File: src/rtl/write_back_pkg.sv
// Shared CPU package: datapath defaults and the MemToReg select encoding
// used by the write-back stage.
package write_back_pkg;

    localparam int unsigned DATA_W_DEF   = 64;  // read-data / ALU-result width
    localparam int unsigned REG_AW_DEF   = 5;   // register-address width
    localparam int unsigned ZERO_REG_DEF = 31;  // XZR index, never written

    // MemToReg select encoding
    typedef enum logic {
        SEL_ALU = 1'b0,
        SEL_MEM = 1'b1
    } mem_sel_e;

endpackage : write_back_pkg

File: src/rtl/write_back.sv
// Write-back stage: selects memory data or ALU result and registers it,
// together with the destination index and a write enable that is
// suppressed for the hard-wired zero register.
//
// Ports:
//   clk          - clock, all state updates on rising edge
//   reset        - asynchronous active-high reset, clears all outputs
//   WriteReg     - destination register index
//   ReadData     - data loaded from data memory
//   ALUResult    - ALU result / effective address
//   MemToReg     - 1 selects ReadData, 0 selects ALUResult
//   RegWrite     - register-file write request
//   Data2Write   - registered write data
//   Reg2Write    - registered write index
//   oldRegWrite  - registered, qualified write enable
module write_back #(
    parameter int unsigned DATA_W   = write_back_pkg::DATA_W_DEF,
    parameter int unsigned REG_AW   = write_back_pkg::REG_AW_DEF,
    parameter int unsigned ZERO_REG = write_back_pkg::ZERO_REG_DEF
) (
    input  logic              clk,
    input  logic              reset,
    input  logic [REG_AW-1:0] WriteReg,
    input  logic [DATA_W-1:0] ReadData,
    input  logic [DATA_W-1:0] ALUResult,
    input  logic              MemToReg,
    input  logic              RegWrite,
    output logic [DATA_W-1:0] Data2Write,
    output logic [REG_AW-1:0] Reg2Write,
    output logic              oldRegWrite
);

    import write_back_pkg::*;

    localparam logic [REG_AW-1:0] ZERO_IDX = REG_AW'(ZERO_REG);

    mem_sel_e          sel;
    logic [DATA_W-1:0] wb_data;
    logic              wb_en;

    always_comb begin
        sel     = mem_sel_e'(MemToReg);
        wb_data = (sel == SEL_MEM) ? ReadData : ALUResult;
        // Writes to XZR are dropped here; data and index still flow through.
        wb_en   = RegWrite && (WriteReg != ZERO_IDX);
    end

    always_ff @(posedge clk or posedge reset) begin
        if (reset) begin
            Data2Write  <= '0;
            Reg2Write   <= '0;
            oldRegWrite <= 1'b0;
        end else begin
            Data2Write  <= wb_data;
            Reg2Write   <= WriteReg;
            oldRegWrite <= wb_en;
        end
    end

endmodule : write_back

File: config.mk
export PLATFORM = asap7
export DESIGN_NAME = write_back
export DESIGN_NICKNAME = d
export VERILOG_FILES = /design/src/rtl/write_back_pkg.sv /design/src/rtl/write_back.sv
export SDC_FILE = /design/constraint.sdc
export NUM_CORES = 1
export LEC_CHECK = 0
export ABC_AREA = 1
export BUFFER_PORTS_ARGS = -buffer_cell BUFx2_ASAP7_75t_R
export CAP_MARGIN = 10
export CORE_MARGIN = 0.75
export CORE_UTILIZATION = 24
export CORNER = BC
export CTS_BUF_LIST = BUFx16f_ASAP7_75t_R
export DETAILED_ROUTE_END_ITERATION = 6
export GPL_ROUTABILITY_DRIVEN = 0
export SLEW_MARGIN = 5
export SYNTH_ARGS = -nofsm -noshare
export SYNTH_HDL_FRONTEND = slang
export SYNTH_SLANG_ARGS = --single-unit
File: constraint.sdc
# times in ps, capacitances in fF
create_clock -name clk -period 179 [get_ports clk]
set_input_delay 35.8 -clock clk [delete_from_list [all_inputs] [get_ports clk]]
set_output_delay 35.8 -clock clk [all_outputs]
set_load 2 [all_outputs]
==> impl_metrics.csv <==
group,metric,value,unit
sta,slew_headroom,73.28,%
yosys,syn_area,43.74,um2
finish,fin_cells,676,
finish,post-route-util,37.91,%
sta,min_period,134.9,ps
yosys,ys_top_cells_by_area,"DFFASRHQNx1 (61%), AO21x2 (14%), AND2x2 (13%)",
finish,fillers,907,
clocking,numClockSinks,70,
yosys,synth_area_per_cell,0.1508,um2
placed_design,io_buffers,206,
finish,final_nets,712,
pwr,swShare,25.48,%
finish,seqCellArea,26.54,um2
pwr,p_switching,0.0003915,W
finish,layout-drive-gt1-share,61.76,%
routing,wl_per_cell,1.596,um
sta,rsz0062_at_grt,"false",
pwr,power_frac_seq,34.4,%
clocking,clock_path_buffers,2,
finish,multi_input_area,12.45,um2
critical_path,required,143,ps
pwr,p_int,0.001145,W
sta,tightest_slew,85.49,ps
pwr,p_comb_share,19.4,%
grt,grt_pass1_wl,1.696,mm
finish,antennaDiodeCount,0,
placed_design,dp_slack,38.82,ps
critical_path,setup.worst_path.class,"reg2out",
pwr,p_clk_share,46.1,%
routing,vias,3395,
floorplan,placementRows,49,
routing,vias_per_cell,5.022,
routing,first_iter_violations,54,
yosys,yosysTopAreaCell,"DFFASRHQNx1",
critical_path,startpoint_type,"register",
sta,finalCritPeriodShare,75.37,%
placed_design,dpl.hpwl,904.5,um
sta,setup_viol,0,
grt,overflow,0,
floorplan,die_y,15,um
pwr,p_leak,32.17,nW
routing,dr_wl_m4,120,um
routing,wirelength,1.079,mm
status,outcome,"complete, no violations",
grt,grt_max_degree,65,
clocking,cts_tree,"done",
routing,m3WireLength,504,um
finish,syn_to_final_growth,54.17,%
flow_run,max_cap_viol_count,0,
critical_path,end_kind,"output pin",
sta,hold_violations,0,
yosys,yosys_warnings,1,
floorplan,die_w,15,um
routing,m2_length,345,um
grt,grt_pass1_vias,3650,
min_path,hold_path.class,"in2async",
floorplan,fp.dieArea,225.0,um2
clocking,root_buffer,"BUFx16f",
routing,firstDrtPassIters,4,
placed_design,dp.cells,657,
routing,route.detailed.drc,0,
clocking,clkTransAtPathRegs,8,ps
floorplan,coreArea,177.9,um2
yosys,ys_seq_area_share,60.67,%
routing,ant_nets,0,
yosys,syn_inst,290,
sta,maxSlewViolCount,0,
floorplan,ios,207,
pwr,power.total,0.001536,W
critical_path,worstPathMaxFanout,1,
yosys,ys_types,12,
floorplan,start_util,24.59,%
sta,tns,0,ps
critical_path,arrival,99,ps
yosys,ys_ff_latch,70,
clocking,h-tree-depth,3,
sta,setup_ws,44.09,ps
sta,fmax,7.412,GHz
grt,grt_usage,6.032,%
pwr,power_density,22780,nW/um2
yosys,synth_top_area_share,60.67,%
clocking,cts_made_buffers,9,
pwr,ir_drop,0.006625,V
clocking,post-cts-setup-buffers,0,
## cell usage in the layout, fill, tap and decap left out, drive strengths merged
master     synthesis  final
NAND2              1      1
BUF               13    227
INV               74     79
AOI21              1      1
NOR2               1      1
AO21              64     64
AND2              65     65
TIEHI              1     70
DFFASRHQN         70     70
## what timing repair did
action,in CTS,in global routing
gates resized for setup,0,0
hold endpoints to repair,5,0
hold buffers,5,0
## stage by stage
stage,hold WS [ps],cell area [um2]
2_1_floorplan,25.83,46.76
3_3_place_gp,37.97,63.92
3_5_place_dp,38.04,63.92
4_1_cts,7.887,67.43
5_1_grt,8.918,67.43
6_report,8.977,67.43
## flip-flops by register name, indices dropped and copies added (netlist names)
name         cells
Data2Write      64
Reg2Write        5
oldRegWrite      1
## cell families after synthesis
| logic type | count (synthesis) | synth area share [%] |
|---|---|---|
| other | 1 | 0.1000 |
| buffers and inverters | 87 | 10.77 |
| AO/OA/AOI/OAI | 65 | 15.07 |
| flip-flops | 70 | 60.67 |
| AND/OR/NAND/NOR | 67 | 13.40 |
## cell usage after synthesis
| library cell | instances |
|---|---|
| INVx1 | 73 |
| AOI21x1 | 1 |
| AO21x2 | 60 |
| BUFx2 | 6 |
| NOR2x1 | 1 |
| NAND2x1 | 1 |
| BUFx6f | 7 |
| TIEHIx1 | 1 |
| DFFASRHQNx1 | 70 |
| INVx2 | 1 |
| AO21x1 | 4 |
| AND2x2 | 65 |
## worst paths after layout
kind,startpoint,to,cells past startpoint
worst max-delay path,Data2Write[31]$_DFF_PP0_,Data2Write[31],2
worst min-delay path,reset,Data2Write[14]$_DFF_PP0_,2
max in group asynchronous,reset,Data2Write[54]$_DFF_PP0_,3
min in group clk,RegWrite,oldRegWrite$_DFF_PP0_,3
## critical path: stages (launching register included)
cell and delay [ps]:
DFFASRHQNx1 38, INVx1 8, BUFx2 16
## area by class of cell
| cell class | count | area share, % |
|---|---|---|
| clock inverters | 5 | 0.3892 |
| repair buffers | 218 | 23.89 |
| inverters | 74 | 4.843 |
| tie cells | 70 | 4.541 |
| multi-input cells | 132 | 18.46 |
| flip-flops and latches | 70 | 39.35 |
| clock buffers | 9 | 4.281 |
| well taps | 98 | 4.238 |
## power groups by stage
stage	registers, W	clock network [W]	logic (W)
after floorplan	0.000537	0	0.000170
after global placement	0.000536	0	0.000297
after detailed placement	0.000536	0	0.000299
after CTS	0.000530	0.000720	0.000302
after global routing	0.000531	0.000741	0.000315
final	0.000529	0.000709	0.000299
## per-layer routing
| metal | GRT usage, % | share of wire [%] |
|---|---|---|
| M4 | 2.882 | 11 |
| M2 | 10.66 | 32 |
| M6 | 0 | 0 |
| M7 | 0 | 0 |
| M3 | 11.87 | 47 |
| M5 | 4.463 | 10 |
(Power assumes the default switching activity.)
